[src/rtl/wam_autoplayer_pkg.sv]
// Shared types and sizing helpers for the whack-a-mole autoplayer.
package wam_autoplayer_pkg;

    typedef enum logic [2:0] {
        ST_IDLE    = 3'd0,
        ST_WAIT    = 3'd1,
        ST_PRESS   = 3'd2,
        ST_RELEASE = 3'd3,
        ST_CHECK   = 3'd4
    } state_t;

    // Bits needed to hold values 0..max_val (at least one bit).
    function automatic int cnt_w(input int max_val);
        return (max_val < 1) ? 1 : $clog2(max_val + 1);
    endfunction

endpackage

[src/rtl/wam_autoplayer_down_counter.sv]
// Loadable down counter that stops at zero and flags it.
module wam_autoplayer_down_counter #(
    parameter int W = 8
) (
    input  logic         clk,
    input  logic         rst_n,
    input  logic         load,
    input  logic [W-1:0] load_val,
    output logic         zero
);

    logic [W-1:0] count;

    // Load wins over decrement; the count parks at zero until reloaded.
    always_ff @(posedge clk) begin
        if (!rst_n)
            count <= '0;
        else if (load)
            count <= load_val;
        else if (count != '0)
            count <= count - 1'b1;
    end

    assign zero = (count == '0);

endmodule

[src/rtl/wam_autoplayer.sv]
// Autoplayer / self-checker: presses the active mole after a delay and
// cross-checks the game core's score against its own hit count.
module wam_autoplayer
    import wam_autoplayer_pkg::*;
#(
    parameter int NUM_MOLES    = 4,
    parameter int DELAY_W      = 8,
    parameter int PRESS_CYCLES = 4,
    parameter int SCORE_W      = 8,
    parameter int SCORE_LAT    = 2,
    parameter int TIMEOUT      = 255,
    parameter int MISS_EVERY   = 0
) (
    input  logic                 clk,
    input  logic                 rst_n,
    input  logic                 ena,
    input  logic [DELAY_W-1:0]   cfg_delay,
    input  logic [NUM_MOLES-1:0] mole_in,
    input  logic [SCORE_W-1:0]   score_in,
    output logic [NUM_MOLES-1:0] btn_out,
    output logic                 busy,
    output logic [SCORE_W-1:0]   hits,
    output logic [SCORE_W-1:0]   misses,
    output logic                 err_score,
    output logic                 err_multi,
    output logic                 err_stuck
);

    localparam int PW      = cnt_w(PRESS_CYCLES - 1);
    localparam int LW      = cnt_w(SCORE_LAT);
    localparam int TW      = cnt_w(TIMEOUT - 1);
    localparam int ME_LAST = (MISS_EVERY > 0) ? MISS_EVERY - 1 : 0;
    localparam int MW      = cnt_w(ME_LAST);

    state_t                 state, state_nxt;
    logic [NUM_MOLES-1:0]   cur, btn_nxt;
    logic [MW-1:0]          phase;
    logic                   skip_cur;
    logic                   dly_zero, press_zero, lat_zero, to_zero;
    logic                   detect, start_press, do_skip, hit_inc, miss_inc;
    logic                   load_to, load_lat, stuck, check_now;

    wire mole_onehot = $onehot(mole_in);
    wire mole_multi  = ($countones(mole_in) > 1);
    wire changed     = (mole_in != cur);

    wam_autoplayer_down_counter #(.W(DELAY_W)) u_dly (
        .clk(clk), .rst_n(rst_n), .load(detect), .load_val(cfg_delay), .zero(dly_zero));
    wam_autoplayer_down_counter #(.W(PW)) u_press (
        .clk(clk), .rst_n(rst_n), .load(start_press), .load_val(PW'(PRESS_CYCLES - 1)),
        .zero(press_zero));
    wam_autoplayer_down_counter #(.W(LW)) u_lat (
        .clk(clk), .rst_n(rst_n), .load(load_lat), .load_val(LW'(SCORE_LAT)), .zero(lat_zero));
    wam_autoplayer_down_counter #(.W(TW)) u_to (
        .clk(clk), .rst_n(rst_n), .load(load_to), .load_val(TW'(TIMEOUT - 1)), .zero(to_zero));

    // State register.
    always_ff @(posedge clk) begin
        if (!rst_n) state <= ST_IDLE;
        else        state <= state_nxt;
    end

    // Next-state logic; dropping ena aborts from anywhere.
    always_comb begin
        state_nxt = state;
        case (state)
            ST_IDLE:    if (ena && mole_onehot) state_nxt = ST_WAIT;
            ST_WAIT:    if (changed)            state_nxt = ST_IDLE;
                        else if (dly_zero)      state_nxt = skip_cur ? ST_RELEASE : ST_PRESS;
            ST_PRESS:   if (press_zero)         state_nxt = ST_RELEASE;
            ST_RELEASE: if (changed)            state_nxt = ST_CHECK;
                        else if (to_zero)       state_nxt = ST_IDLE;
            ST_CHECK:   if (lat_zero)           state_nxt = ST_IDLE;
            default:                            state_nxt = ST_IDLE;
        endcase
        if (!ena) state_nxt = ST_IDLE;
    end

    // Per-state strobes and next button value; all gated by ena so an abort counts nothing.
    always_comb begin
        detect      = (state == ST_IDLE) && ena && mole_onehot;
        start_press = (state == ST_WAIT) && ena && !changed && dly_zero && !skip_cur;
        do_skip     = (state == ST_WAIT) && ena && !changed && dly_zero && skip_cur;
        miss_inc    = ((state == ST_WAIT) && ena && changed) || do_skip;
        hit_inc     = (state == ST_PRESS) && ena && press_zero;
        load_to     = hit_inc || do_skip;
        load_lat    = (state == ST_RELEASE) && ena && changed;
        stuck       = (state == ST_RELEASE) && ena && !changed && to_zero;
        check_now   = (state == ST_CHECK) && ena && lat_zero;
        btn_nxt     = '0;
        if (start_press || ((state == ST_PRESS) && ena && !press_zero))
            btn_nxt = cur;
    end

    // Registered outputs, mole latch, skip phase, saturating counters and sticky flags.
    // The skip phase is a modulo-MISS_EVERY counter, i.e. the mole sequence number mod N.
    always_ff @(posedge clk) begin
        if (!rst_n) begin
            btn_out   <= '0;
            busy      <= 1'b0;
            cur       <= '0;
            phase     <= '0;
            skip_cur  <= 1'b0;
            hits      <= '0;
            misses    <= '0;
            err_score <= 1'b0;
            err_multi <= 1'b0;
            err_stuck <= 1'b0;
        end else begin
            btn_out <= btn_nxt;
            busy    <= (state_nxt != ST_IDLE);
            if (detect) begin
                cur      <= mole_in;
                skip_cur <= (MISS_EVERY != 0) && (phase == MW'(ME_LAST));
                phase    <= (phase == MW'(ME_LAST)) ? '0 : phase + 1'b1;
            end
            if (hit_inc && (hits != '1))    hits   <= hits + 1'b1;
            if (miss_inc && (misses != '1)) misses <= misses + 1'b1;
            if (ena && mole_multi)          err_multi <= 1'b1;
            if (stuck)                      err_stuck <= 1'b1;
            if (check_now && (score_in != hits)) err_score <= 1'b1;
        end
    end

endmodule
[config.mk]
export PLATFORM = ihp-sg13g2
export DESIGN_NAME = wam_autoplayer
export DESIGN_NICKNAME = d
export VERILOG_FILES = /design/src/rtl/wam_autoplayer_pkg.sv /design/src/rtl/wam_autoplayer_down_counter.sv /design/src/rtl/wam_autoplayer.sv
export SDC_FILE = /design/constraint.sdc
export NUM_CORES = 1
export LEC_CHECK = 0
export ABC_AREA = 1
export BUFFER_PORTS_ARGS = -buffer_cell sg13g2_buf_2
export CAP_MARGIN = 20
export CORE_MARGIN = 22
export CORE_UTILIZATION = 51
export CTS_CLUSTER_SIZE = 7
export DETAILED_ROUTE_END_ITERATION = 16
export HOLD_SLACK_MARGIN = 0.06
export PLACE_DENSITY = 0.78
export SYNTH_ARGS = -nofsm -noshare
export SYNTH_HDL_FRONTEND = slang
export SYNTH_SLANG_ARGS = --single-unit
[constraint.sdc]
create_clock -name clk -period 1.2 [get_ports clk]
set_input_delay 0 -clock clk [delete_from_list [all_inputs] [get_ports clk]]
set_output_delay 0 -clock clk [all_outputs]
set_load 0.02 [all_outputs]
-- After elaboration in Yosys (flattened, before gate mapping)
Cells that the tools add are included.
- register bits: 51
- output and inout port bits: 24
- logic and storage cells: 95
- add/subtract/negate cells: 12
- magnitude comparators: 1
- equal/unequal tests: 9
- multiplexer cells: 17
- bitwise operators: 1
- reductions and logical operators: 40
- operator list (kind ; count):
    two-way mux 8 bit ; 4
    two-way mux 3 bit ; 8
    logical AND 1 bit ; 20
    adder 8 x 1 -> 8 bit (second input constant) ; 2
    logical NOT 8 bit ; 2
    != test 8 bit (second input constant) ; 2
    nonzero test 8 bit ; 2
    subtractor 8 x 1 -> 8 bit (second input constant) ; 2
    one-hot mux 3 bit (5 select lines) ; 1
    nonzero test 2 bit ; 6
    adder 1 x 1 -> 2 bit ; 4
    two-way mux 2 bit ; 4
    != test 8 bit ; 1
    adder 2 x 2 -> 3 bit ; 2
    == test 3 x 1 -> 1 bit (second input constant) ; 2
    == test 3 x 2 -> 1 bit (second input constant) ; 2
    logical NOT 2 bit ; 2
    != test 4 bit ; 1
    OR reduction 2 bit ; 2
    subtractor 2 x 1 -> 2 bit (second input constant) ; 2
    == test 3 bit (second input constant) ; 1
    > comparator 3 x 1 -> 1 bit (second input constant) ; 1
    logical NOT 3 bit ; 1
    nonzero test 3 bit ; 1
    other kinds (4) ; 5

-- Longest topological paths before layout
Gate-level depths: netlist of the first run.
- depth after elaboration: 8
- depth in mapped cells: 11
- gate-level depth less buffers: 11

-- Modules after synthesis
Synthesis of the first run repeated with hierarchy kept, for this count alone.
- cells, all modules: 386
- area total of the unflattened synthesis: 5388.7 um2
- by module, submodules not included (module ; times used ; cells an instance ; area an instance (um2) ; seq. area each (um2)):
    wam_autoplayer ; 1 ; 216 ; 3200.6 ; 1518.7
    wam_autoplayer_down_counter (u_dly ...) ; 2 ; 70 ; 876.3 ; 391.9
    wam_autoplayer_down_counter (u_lat ...) ; 2 ; 15 ; 217.7 ; 98.0

-- Least setup slack after synthesis of the first run
OpenSTA, ideal clock, no wires.
- path kind: register to register
- start point: register hits[1]
- end point: register hits[2]
- data arrival time: 1.079 ns
- required time: 1.070 ns
- slack: -0.009 ns
- cell stages (with the launch flop): 11
- cells stage by stage: dfrbpq_1 nand3_1 nor2b_1 nand3_1 nor2_1 inv_1 nand2_1 nand2_2 inv_2 nor2_1 nor3_1
- longest elaborated chain between the ends: 2
- elaborated cells on any way between the ends: 3
- RTL lines (element ; line ; text):
    from (decl) ; wam_autoplayer.sv:22 ; output logic [SCORE_W-1:0] hits,
    from (signal assigned) ; wam_autoplayer.sv:117 ; if (hit_inc && (hits != '1)) hits <= hits + 1'b1;
    parallel branches: the longest is 2 deep, another holds adder 8 x 1 -> 8 bit ; n/a ;
Parallel ways; which one is timed is not known.
A chain may end at the register's enable or synchronous reset.

-- Final worst setup path of the first run
- start point: register hits[0]
- end point: register hits[2]
Same word-level chain as after synthesis.

==> impl_metrics.py, run 1 <==
metrics = {
    "grt": {
        "grt-ovfl-total": 0,
        "antenna_found_initial": 0,
        "grt_pass1_vias": 2283,
        "grt_max_degree": 9,
        "track_usage_pct": 6.36,
        "grt_pass1_wl_um": 13900,
    },
    "setup_path": {
        "rr_worst_depth": 10,
        "crit_slowest_cell": "dfrbpq_2",
        "critPathArrivalTime_ns": 1.28,
        "start_kind": "flip-flop",
        "critPathMaxFanout": 6,
        "cp.required_ns": 1.31,
        "path_cells": "nand3_1, nor2b_1, nand3_1, nor2_2, inv_2, nand2_2, nand2_2, buf_2, a21oi_2, nor3_1",
        "critical_path_class": "flip-flop to flip-flop",
        "slowest_delay_ns": 0.19,
        "critPathCaptureType": "flip-flop",
    },
    "hold_path": {
        "hp-class": "input port to flip-flop",
        "min_path_cells": 5,
    },
    "timing": {
        "tightest_slew_ns": 0.228,
        "fin_crit_ns": 1.17,
        "drv_fanout": 0,
        "holdWs_ns": 0.0925,
        "final.setup.tns_ns": 0,
        "finalWorstSetupSlack_ns": 0.0311,
        "rsz0062_at_grt": "true",
        "finalCritPeriodShare_pct": 97.4,
        "setup_viol_count_final": 0,
        "skew_ns": 0.00733,
        "clock.fmax_mhz": 856,
        "final_hold_viol_count": 0,
        "maxSlewHeadroom_pct": 90.9,
        "slew_violations": 0,
    },
    "synth": {
        "yosysTopAreaCell": "dfrbpq_1",
        "syn_inst": 310,
        "synth_most_common_cell": "dfrbpq_1",
        "synth_area_leaders": "dfrbpq_1, a21oi_1, nor2_1, inv_1, nand2_1",
        "synthMuxAreaShare_pct": 0,
        "synth_comb_area_leader": "simple AND/OR/NAND/NOR gates",
        "synth_common_cells": "dfrbpq_1, inv_1, a21oi_1",
        "synth_area_um2": 4660,
        "synth_xor_xnor_area_share_pct": 4.36,
        "synth-simple-area-share_pct": 22.8,
        "synth_compound_area_share_pct": 12.6,
        "synth_ff_type": "dfrbpq_1",
        "yosys.area.top_type_share_pct": 53.6,
        "ys_seq_elements": 51,
        "yosysUniqueCellTypes": 25,
        "syn_area_per_cell_um2": 15.0,
        "synth_seq_area_share_pct": 53.6,
        "ys.warnings.count": 1,
    },
    "clock_tree": {
        "clk_path_buf_depth": 2,
        "h-tree-depth": 3,
        "cts_buffers": 9,
        "cts_tree": "done",
        "cts-root-buf": "buf_4",
        "clock_latency_ns": 0.24,
        "numClockSinks": 51,
        "cts.clk_slew.worst_paths_ns": 0.05,
    },
    "die": {
        "die_y_um": 140,
        "initial_utilization_pct": 51.9,
        "dieArea_um2": 19500,
        "num_rows": 25,
        "num_tap_cells": 0,
        "core_um2": 8980,
        "die_x_um": 140,
        "ios": 47,
    },
    "pwr": {
        "p_leak_nw": 203,
        "irDropWorstVdd_mv": 18.6,
        "power_density_nw_per_um2": 665,
        "power_mw": 4.13,
    },
    "run": {
        "cap_violations": 0,
    },
    "cells_and_area": {
        "area_growth_pct": 33.6,
        "final_util_pct": 69.3,
        "nNetsFinal": 490,
        "diodes": 0,
        "layout-drive-gt1-share_pct": 19.9,
    },
    "routing": {
        "drc": 0,
        "vias_per_cell": 5.09,
        "dr.pass1.iters": 4,
        "avgRoutedWirePerCell_um": 18.9,
        "routed_wl_um": 8920,
        "via_count": 2404,
        "final_antenna_net_count": 0,
        "drt_iter0_drc": 122,
    },
    "outcome": {
        "outcome": "finished, final reports clean",
    },
    "place": {
        "dp_slack_ns": 0.00304,
        "place_congestion": 0.494,
        "dp_hpwl_um": 6680,
        "io_buffers": 46,
    },
}
==> path summary, 6_finish.rpt <==
kind / end / from / slack, ns
worst max-delay path: hits[2]$_SDFFE_PN0P_ / hits[0]$_SDFFE_PN0P_ / 0.03
worst min-delay path: u_lat.count[1]$_SDFFE_PN0P_ / ena / 0.09
worst max register to register: hits[2]$_SDFFE_PN0P_ / hits[0]$_SDFFE_PN0P_ / 0.03
worst min register to register: u_to.count[0]$_SDFFE_PP0P_ / u_to.count[0]$_SDFFE_PP0P_ / 0.29
==> power by group <==
| part | switching (mW) | total [mW] | internal (mW) |
|---|---|---|---|
| combinational | 0.494 | 0.865 | 0.370 |
| clock | 0.383 | 0.691 | 0.308 |
| sequential | 0.0547 | 2.58 | 2.52 |
==> repair_timing <==
action | CTS | global route
endpoints found under the hold margin | 17 | 0
hold buffers | 14 | 0
endpoints found under the setup margin | 1 | 27
gates resized for setup | 2 | 28
cloned | 0 | 0
pin swaps | 5 | 16
setup buffers | 3 | 12
==> cell type report <==
type                       instances  area [um2]
clock buffer                      11         145
clock inverter                     5        27.2
inverter                          45         256
tie                               51         370
fill                             445        2760
timing repair buffer             103         973
multi-input combinational        206        1940
sequential                        51        2510
==> sequential cells by signal (all words and copies together) (netlist names) <==
| register | count |
|---|---|
| u_dly.count | 8 |
| btn_out | 4 |
| state | 3 |
| hits | 8 |
| u_lat.count | 2 |
| u_press.count | 2 |
| err_stuck | 1 |
| cur | 4 |
| misses | 8 |
| busy | 1 |
| u_to.count | 8 |
| err_multi | 1 |
| err_score | 1 |
==> cells in the final DEF, fill, tap and decap left out, types with 5 or more instances in the layout <==
cell type / netlist / final
nor2_1: 42 / 37
xnor2_1: 10 / 10
a21oi_1: 43 / 38
dfrbpq_2: 0 / 5
nor2_2: 2 / 7
dfrbpq_1: 51 / 46
tiehi: 1 / 51
nor3_1: 13 / 10
a21oi_2: 0 / 5
o21ai_1: 20 / 20
buf_1: 5 / 37
buf_4: 0 / 9
buf_2: 2 / 54
inv_1: 44 / 46
dlygate4sd3_1: 0 / 14
nor2b_1: 7 / 6
nand3_1: 16 / 16
nand2_1: 32 / 29
==> metrics by stage <==
stage          area (um2)  cells
2_1_floorplan        5020    360
3_3_place_gp         5590    427
3_5_place_dp         5590    427
4_1_cts              6030    460
5_1_grt              6220    472
6_report             6220    472
==> worst max-delay path: cells and delay by family (launching register included) <==
kind	cells	cell delay (ns)
DFF	1	0.19
AOI/OAI and AO/OA	1	0.06
and+or+nand+nor	7	0.64
buffers and inverters	2	0.17
==> logic make-up after synthesis <==
group | after synthesis
other | 1
XOR/XNOR | 14
AO/OA/AOI/OAI | 64
AND/OR/NAND/NOR | 128
flip-flops | 51
buffers and inverters | 52
==> metal layers <==
layer	vias up	GRT usage, %	share of wire (%)	routed length (um)
Metal2	1034	18.6	59	5220
Metal3	52	8.24	37	3330
Metal5	-	0	0.022	2
Metal4	2	0	4.1	362
Metal1	1316	-	-	-
Note: power is estimated with default switching activity, not from simulation.
==> inputs of run 2 (changes only) <==
--- a/config.mk
+++ b/config.mk
@@ -9,11 +9,13 @@
 export BUFFER_PORTS_ARGS = -buffer_cell sg13g2_buf_2
 export CAP_MARGIN = 20
 export CORE_MARGIN = 22
-export CORE_UTILIZATION = 51
+export CORE_UTILIZATION = 52
 export CTS_CLUSTER_SIZE = 7
 export DETAILED_ROUTE_END_ITERATION = 16
 export HOLD_SLACK_MARGIN = 0.06
 export PLACE_DENSITY = 0.78
+export SKIP_CTS_REPAIR_TIMING = 1
 export SYNTH_ARGS = -nofsm -noshare
 export SYNTH_HDL_FRONTEND = slang
+export SYNTH_HIERARCHICAL = 1
 export SYNTH_SLANG_ARGS = --single-unit
==> run 2 against run 1 <==
The run now ends with setup timing unresolved. Design area increased by 14%. Synthesized area grew 16%. Die area is 9.1% higher.
==> impl_metrics.py, run 2 <==
metrics = {
    "synth": {
        "yosys.area.top_type_share_pct": 46.4,
        "yosysTopAreaCell": "dfrbpq_1",
        "synth_most_common_cell": "nand2_1",
        "syn_area_per_cell_um2": 14.0,
        "yosysUniqueCellTypes": 27,
        "syn_inst": 386,
        "synth_ff_type": "dfrbpq_1",
        "ys.warnings.count": 7,
        "synth_common_cells": "nand2_1, dfrbpq_1, inv_1",
        "synth_area_um2": 5390,
        "synthMuxAreaShare_pct": 0,
        "synth_xor_xnor_area_share_pct": 5.12,
        "ys_seq_elements": 51,
        "synth_compound_area_share_pct": 9.53,
        "synth_seq_area_share_pct": 46.4,
        "synth-simple-area-share_pct": 32.0,
        "synth_comb_area_leader": "simple AND/OR/NAND/NOR gates",
        "synth_area_leaders": "dfrbpq_1, nand2_1, a21oi_1, nor2_1, nand3_1",
    },
    "grt": {
        "grt.metal3_usage_pct": 8.63,
        "antenna_found_initial": 0,
        "use_metal4_pct": 0.0651,
        "track_usage_pct": 6.32,
        "grt-busiest-layer": "Metal2",
        "use_metal2_pct": 17.7,
        "grt-ovfl-total": 0,
        "grt_pass1_vias": 2586,
        "grt_max_degree": 9,
        "grt_pass1_wl_um": 15300,
    },
    "routing": {
        "via_count": 2824,
        "vias_per_cell": 5.01,
        "routed_wl_um": 10300,
        "drc": 0,
        "avgRoutedWirePerCell_um": 18.3,
        "dr.pass1.iters": 5,
        "drt_iter0_drc": 176,
        "final_antenna_net_count": 0,
    },
    "outcome": {
        "outcome": "finished, violations left",
        "violations": "setup timing",
    },
    "timing": {
        "skew_ns": 0.00920,
        "fin_crit_ns": 1.23,
        "finalWorstSetupSlack_ns": -0.0340,
        "final_hold_viol_count": 0,
        "slew_violations": 0,
        "rsz0062_at_grt": "true",
        "final.setup.tns_ns": -0.0991,
        "tightest_slew_ns": 0.216,
        "finalCritPeriodShare_pct": 103,
        "clock.fmax_mhz": 810,
        "drv_fanout": 0,
        "maxSlewHeadroom_pct": 91.4,
        "setup_viol_count_final": 4,
    },
    "cells_and_area": {
        "final_cell_mix": "nand2_1, tiehi, buf_2, inv_1, dfrbpq_1",
        "seqCellArea_um2": 2510,
        "multiInputGateArea_um2": 2560,
        "nFillCells": 503,
        "final_util_pct": 71.0,
        "layout_commonest_cell": "nand2_1",
        "layout-drive-gt1-share_pct": 22.7,
        "diodes": 0,
        "area_growth_pct": 31.1,
        "nNetsFinal": 584,
    },
    "setup_path": {
        "r2r_slack_ns": -0.03,
        "path_cells": "nor2_2, nand4_1, nor3_2, nand2_2, inv_2, nand3_1, o21ai_1, nand2_2, nor2b_1",
        "cp.required_ns": 1.31,
        "critPathArrivalTime_ns": 1.35,
        "cp.depth": 9,
        "start_kind": "flip-flop",
        "critPathCaptureType": "flip-flop",
        "reg2reg_from": "u_dly/count[1]$_SDFFE_PN0P_",
        "critical_path_class": "flip-flop to flip-flop",
        "cp_common_cell": "nand2_2",
        "crit_start": "u_dly/count[1]$_SDFFE_PN0P_",
        "crit_family": "simple AND/OR/NAND/NOR gates",
        "slowest_delay_ns": 0.20,
        "critPathBufInv": 1,
        "endpoint": "btn_out[3]$_SDFF_PN0_",
        "critPathMaxFanout": 4,
        "r2r_end": "btn_out[3]$_SDFF_PN0_",
        "rr_worst_depth": 9,
        "crit_slowest_cell": "dfrbpq_2",
    },
    "place": {
        "dp_hpwl_um": 7750,
        "place_congestion": 0.495,
        "io_buffers": 46,
    },
    "die": {
        "num_tap_cells": 0,
        "num_rows": 26,
        "dieArea_um2": 21300,
        "die_y_um": 146,
        "ios": 47,
        "core_um2": 9950,
        "die_x_um": 146,
        "initial_utilization_pct": 54.1,
    },
    "pwr": {
        "p_clk_share_pct": 15.4,
        "irDropWorstVdd_mv": 11.4,
        "seqPwrFrac_pct": 59.9,
        "power_mw": 4.38,
        "power_density_nw_per_um2": 620,
        "p_leak_nw": 214,
        "intPower_mw": 3.28,
        "p_sw_mw": 1.10,
        "switching_share_pct": 25.1,
        "p_comb_share_pct": 24.7,
    },
    "clock_tree": {
        "cts-root-buf": "buf_4",
        "cts_buffers": 9,
        "cts.clk_slew.worst_paths_ns": 0.06,
        "numClockSinks": 51,
        "cts_tree": "done",
        "h-tree-depth": 3,
        "clk_path_buf_depth": 2,
        "clock_latency_ns": 0.24,
    },
    "run": {
        "cap_violations": 0,
    },
    "hold_path": {
        "hp-class": "input port to flip-flop",
        "min_path_cells": 5,
    },
}
run 2: worst min path at each step:
stage,start,end,slack (ns)
2_1_floorplan,rst_n,u_lat/count[1]$_SDFFE_PN0P_,0.08
3_3_place_gp,rst_n,u_lat/count[1]$_SDFFE_PN0P_,0.18
3_5_place_dp,rst_n,u_lat/count[1]$_SDFFE_PN0P_,0.18
4_1_cts,cfg_delay[4],u_dly/count[4]$_SDFFE_PN0P_,-0.08
5_1_grt,mole_in[1],cur[1]$_SDFFE_PN0P_,0.07
6_report,mole_in[2],cur[2]$_SDFFE_PN0P_,0.07
run 2: layer usage:
metal   wire length (um)  vias up  share of wire [%]
Metal1                 -     1557                  -
Metal2              6270     1211                 61
Metal3              3840       56                 37
Metal4               215        0                2.1
Metal5                 0        -                  0
run 2: cell families after synthesis:
family | Yosys count
buf+inv | 55
other cells | 6
simple gates | 200
flops | 51
compound gates | 55
xor+xnor | 19
run 2: worst reg2reg max path, delay by kind of cell (launching register included):
kind | cells | stage delay, ns
AND/OR/NAND/NOR | 7 | 0.77
flip-flops | 1 | 0.20
AO/OA/AOI/OAI | 1 | 0.09
buffers and inverters | 1 | 0.04
run 2: power groups by stage:
stage               clock network, mW  registers (mW)  logic, mW
floorplan                           0            2.64      0.667
global placement                    0            2.64      0.891
detailed placement                  0            2.65      0.918
CTS                             0.694            2.61      0.927
global route                    0.763            2.63       1.22
finish                          0.675            2.62       1.08
run 2: layout make-up:
class / instances / area share (%)
clock inverters: 5 / 0.385
repair buffers: 112 / 15.2
tie cells: 63 / 6.47
inverters: 50 / 4.31
flip-flops and latches: 51 / 35.5
multi-input cells: 274 / 36.3
clock buffers: 9 / 1.85
run 2: stage by stage:
step,hold WS (ns),instance area (um2),cells,worst slack (ns)
5_1_grt,0.0686,7070,564,-0.146
3_3_place_gp,0.176,6420,516,-0.0106
2_1_floorplan,0.0797,5810,443,0.0222
4_1_cts,-0.0793,6570,530,-0.0690
3_5_place_dp,0.182,6420,516,-0.0447
6_report,0.0685,7070,564,-0.0340
==> inputs of run 3 (changes only) <==
--- a/config.mk
+++ b/config.mk
@@ -6,14 +6,14 @@
 export NUM_CORES = 1
 export LEC_CHECK = 0
 export ABC_AREA = 1
-export BUFFER_PORTS_ARGS = -buffer_cell sg13g2_buf_2
 export CAP_MARGIN = 20
 export CORE_MARGIN = 22
-export CORE_UTILIZATION = 52
+export CORE_UTILIZATION = 53
 export CTS_CLUSTER_SIZE = 7
 export DETAILED_ROUTE_END_ITERATION = 16
+export DONT_BUFFER_PORTS = 1
 export HOLD_SLACK_MARGIN = 0.06
-export PLACE_DENSITY = 0.78
+export PLACE_DENSITY = 0.73
 export SKIP_CTS_REPAIR_TIMING = 1
 export SYNTH_ARGS = -nofsm -noshare
 export SYNTH_HDL_FRONTEND = slang
==> run 3 against run 2 <==
The run ends with fanout limit, setup timing unresolved. Wire length up 2.8%. Sequential power about the same. Die area decreased by 1.3%. Critical path depth up 1. Final cell count fell by 5.7%. Total power fell by 1.0%. Hold slack lost 0.013 ns. Critical path type unchanged.
==> impl_metrics.py, run 3 (synthesis gave the netlist of run 2 again) <==
metrics = {
    "clock_tree": {
        "clk_path_buf_depth": 2,
        "cts_tree": "done",
        "cts.clk_slew.worst_paths_ns": 0.05,
        "h-tree-depth": 3,
        "cts_buffers": 9,
        "cts-root-buf": "buf_4",
        "clock_latency_ns": 0.23,
        "numClockSinks": 51,
    },
    "die": {
        "num_rows": 26,
        "core_um2": 9860,
        "ios": 47,
        "die_x_um": 145,
        "num_tap_cells": 0,
        "dieArea_um2": 21000,
        "initial_utilization_pct": 54.7,
        "die_y_um": 145,
    },
    "routing": {
        "routed_wl_um": 10600,
        "drc": 0,
        "dr.pass1.iters": 4,
        "drt_iter0_drc": 142,
        "avgRoutedWirePerCell_um": 20.0,
        "vias_per_cell": 5.18,
        "final_antenna_net_count": 0,
        "via_count": 2756,
    },
    "timing": {
        "holdWs_ns": 0.0560,
        "clock.fmax_mhz": 796,
        "rsz0062_at_grt": "true",
        "skew_ns": 0.00858,
        "tightest_slew_ns": 0.458,
        "fin_crit_ns": 1.26,
        "maxSlewHeadroom_pct": 81.7,
        "setup_viol_count_final": 10,
        "slew_violations": 0,
        "finalCritPeriodShare_pct": 105,
        "finalWorstSetupSlack_ns": -0.0561,
        "drv_fanout": 1,
        "final_hold_viol_count": 0,
    },
    "place": {
        "io_buffers": 0,
        "place_congestion": 0.509,
        "dp_hpwl_um": 7430,
    },
    "cells_and_area": {
        "final_util_pct": 70.0,
        "final_cell_mix": "nand2_1, tiehi, buf_1, inv_1, dfrbpq_1",
        "area_growth_pct": 28.0,
        "layout-drive-gt1-share_pct": 19.5,
        "diodes": 0,
        "layout_commonest_cell": "nand2_1",
        "nNetsFinal": 552,
    },
    "setup_path": {
        "critical_path_class": "flip-flop to flip-flop",
        "r2r_slack_ns": -0.06,
        "critPathMaxFanout": 3,
        "start_kind": "flip-flop",
        "cp.required_ns": 1.31,
        "critPathArrivalTime_ns": 1.37,
        "critPathCaptureType": "flip-flop",
    },
    "grt": {
        "grt_max_degree": 23,
        "antenna_found_initial": 0,
        "grt_pass1_wl_um": 14500,
        "grt_pass1_vias": 2414,
        "grt-ovfl-total": 0,
        "track_usage_pct": 6.04,
    },
    "pwr": {
        "power_density_nw_per_um2": 628,
        "p_leak_nw": 220,
        "irDropWorstVdd_mv": 8.81,
    },
    "hold_path": {
        "hp-class": "input port to flip-flop",
    },
    "outcome": {
        "outcome": "finished, violations left",
        "violations": "fanout limit, setup timing",
    },
    "run": {
        "cap_violations": 0,
    },
}
==> run 3: cell count changes in the layout (fill, tap and decap cells not counted), moves of 4 or more <==
cell | previous run | this run
nand2_2 | 21 | 27
dlygate4sd3_1 | 12 | 19
a21oi_2 | 2 | 9
nand2_1 | 73 | 67
buf_2 | 54 | 8
a21oi_1 | 41 | 34
buf_1 | 42 | 49
nor2_1 | 34 | 30
nor2_2 | 9 | 13
==> run 3: final cells by class <==
cell class / instances / area (um2)
clock buffer: 9 / 131
clock inverter: 5 / 27.2
fill: 485 / 2960
inverter: 50 / 301
multi-input combinational: 274 / 2640
sequential: 51 / 2510
tie: 63 / 457
timing repair buffer: 80 / 833
==> run 3: critical path, cell delays in order, from the launching register on <==
cell	delay, ns
dfrbpq_2	0.20
nor2_2	0.06
nand4_1	0.16
nor3_2	0.15
nand2_2	0.08
inv_2	0.04
nand3_1	0.11
buf_2	0.12
nor2_2	0.10
a21oi_1	0.06
nor2_1	0.06
==> run 3: through the flow <==
step / area, um2 / instances / power (mW) / setup slack (ns) / setup TNS, ns
after floorplan: 5810 / 443 / 3.30 / 0.0222 / 0
after global placement: 6060 / 477 / 3.52 / 0.0112 / 0
after detailed placement: 6060 / 477 / 3.54 / -0.00743 / -0.00743
after global routing: 6900 / 532 / 4.56 / -0.153 / -2.19
after CTS: 6210 / 491 / 4.20 / -0.0296 / -0.0703
final: 6900 / 532 / 4.34 / -0.0561 / -0.230
==> run 3: layer usage <==
metal	up-vias	global-route usage [%]	routed length, um
Metal4	0	0	282
Metal3	46	8.96	4120
Metal5	-	0	0
Metal2	1201	16.1	6220
Metal1	1509	-	-
==> run 3: final timing paths <==
kind,startpoint,endpoint,cells past startpoint
setup / recovery,u_dly/count[0]$_SDFFE_PN0P_,u_press/count[1]$_SDFFE_PN0P_,10
hold / removal,mole_in[3],cur[2]$_SDFFE_PN0P_,5
setup reg to reg,u_dly/count[0]$_SDFFE_PN0P_,u_press/count[1]$_SDFFE_PN0P_,10
hold reg to reg,cur[0]$_SDFFE_PN0P_,btn_out[0]$_SDFF_PN0_,1
==> run 3: report_power, final <==
group	internal (mW)	total, mW	switching (mW)
Clock	0.290	0.679	0.389
Sequential	2.54	2.62	0.0801
Combinational	0.427	1.03	0.606
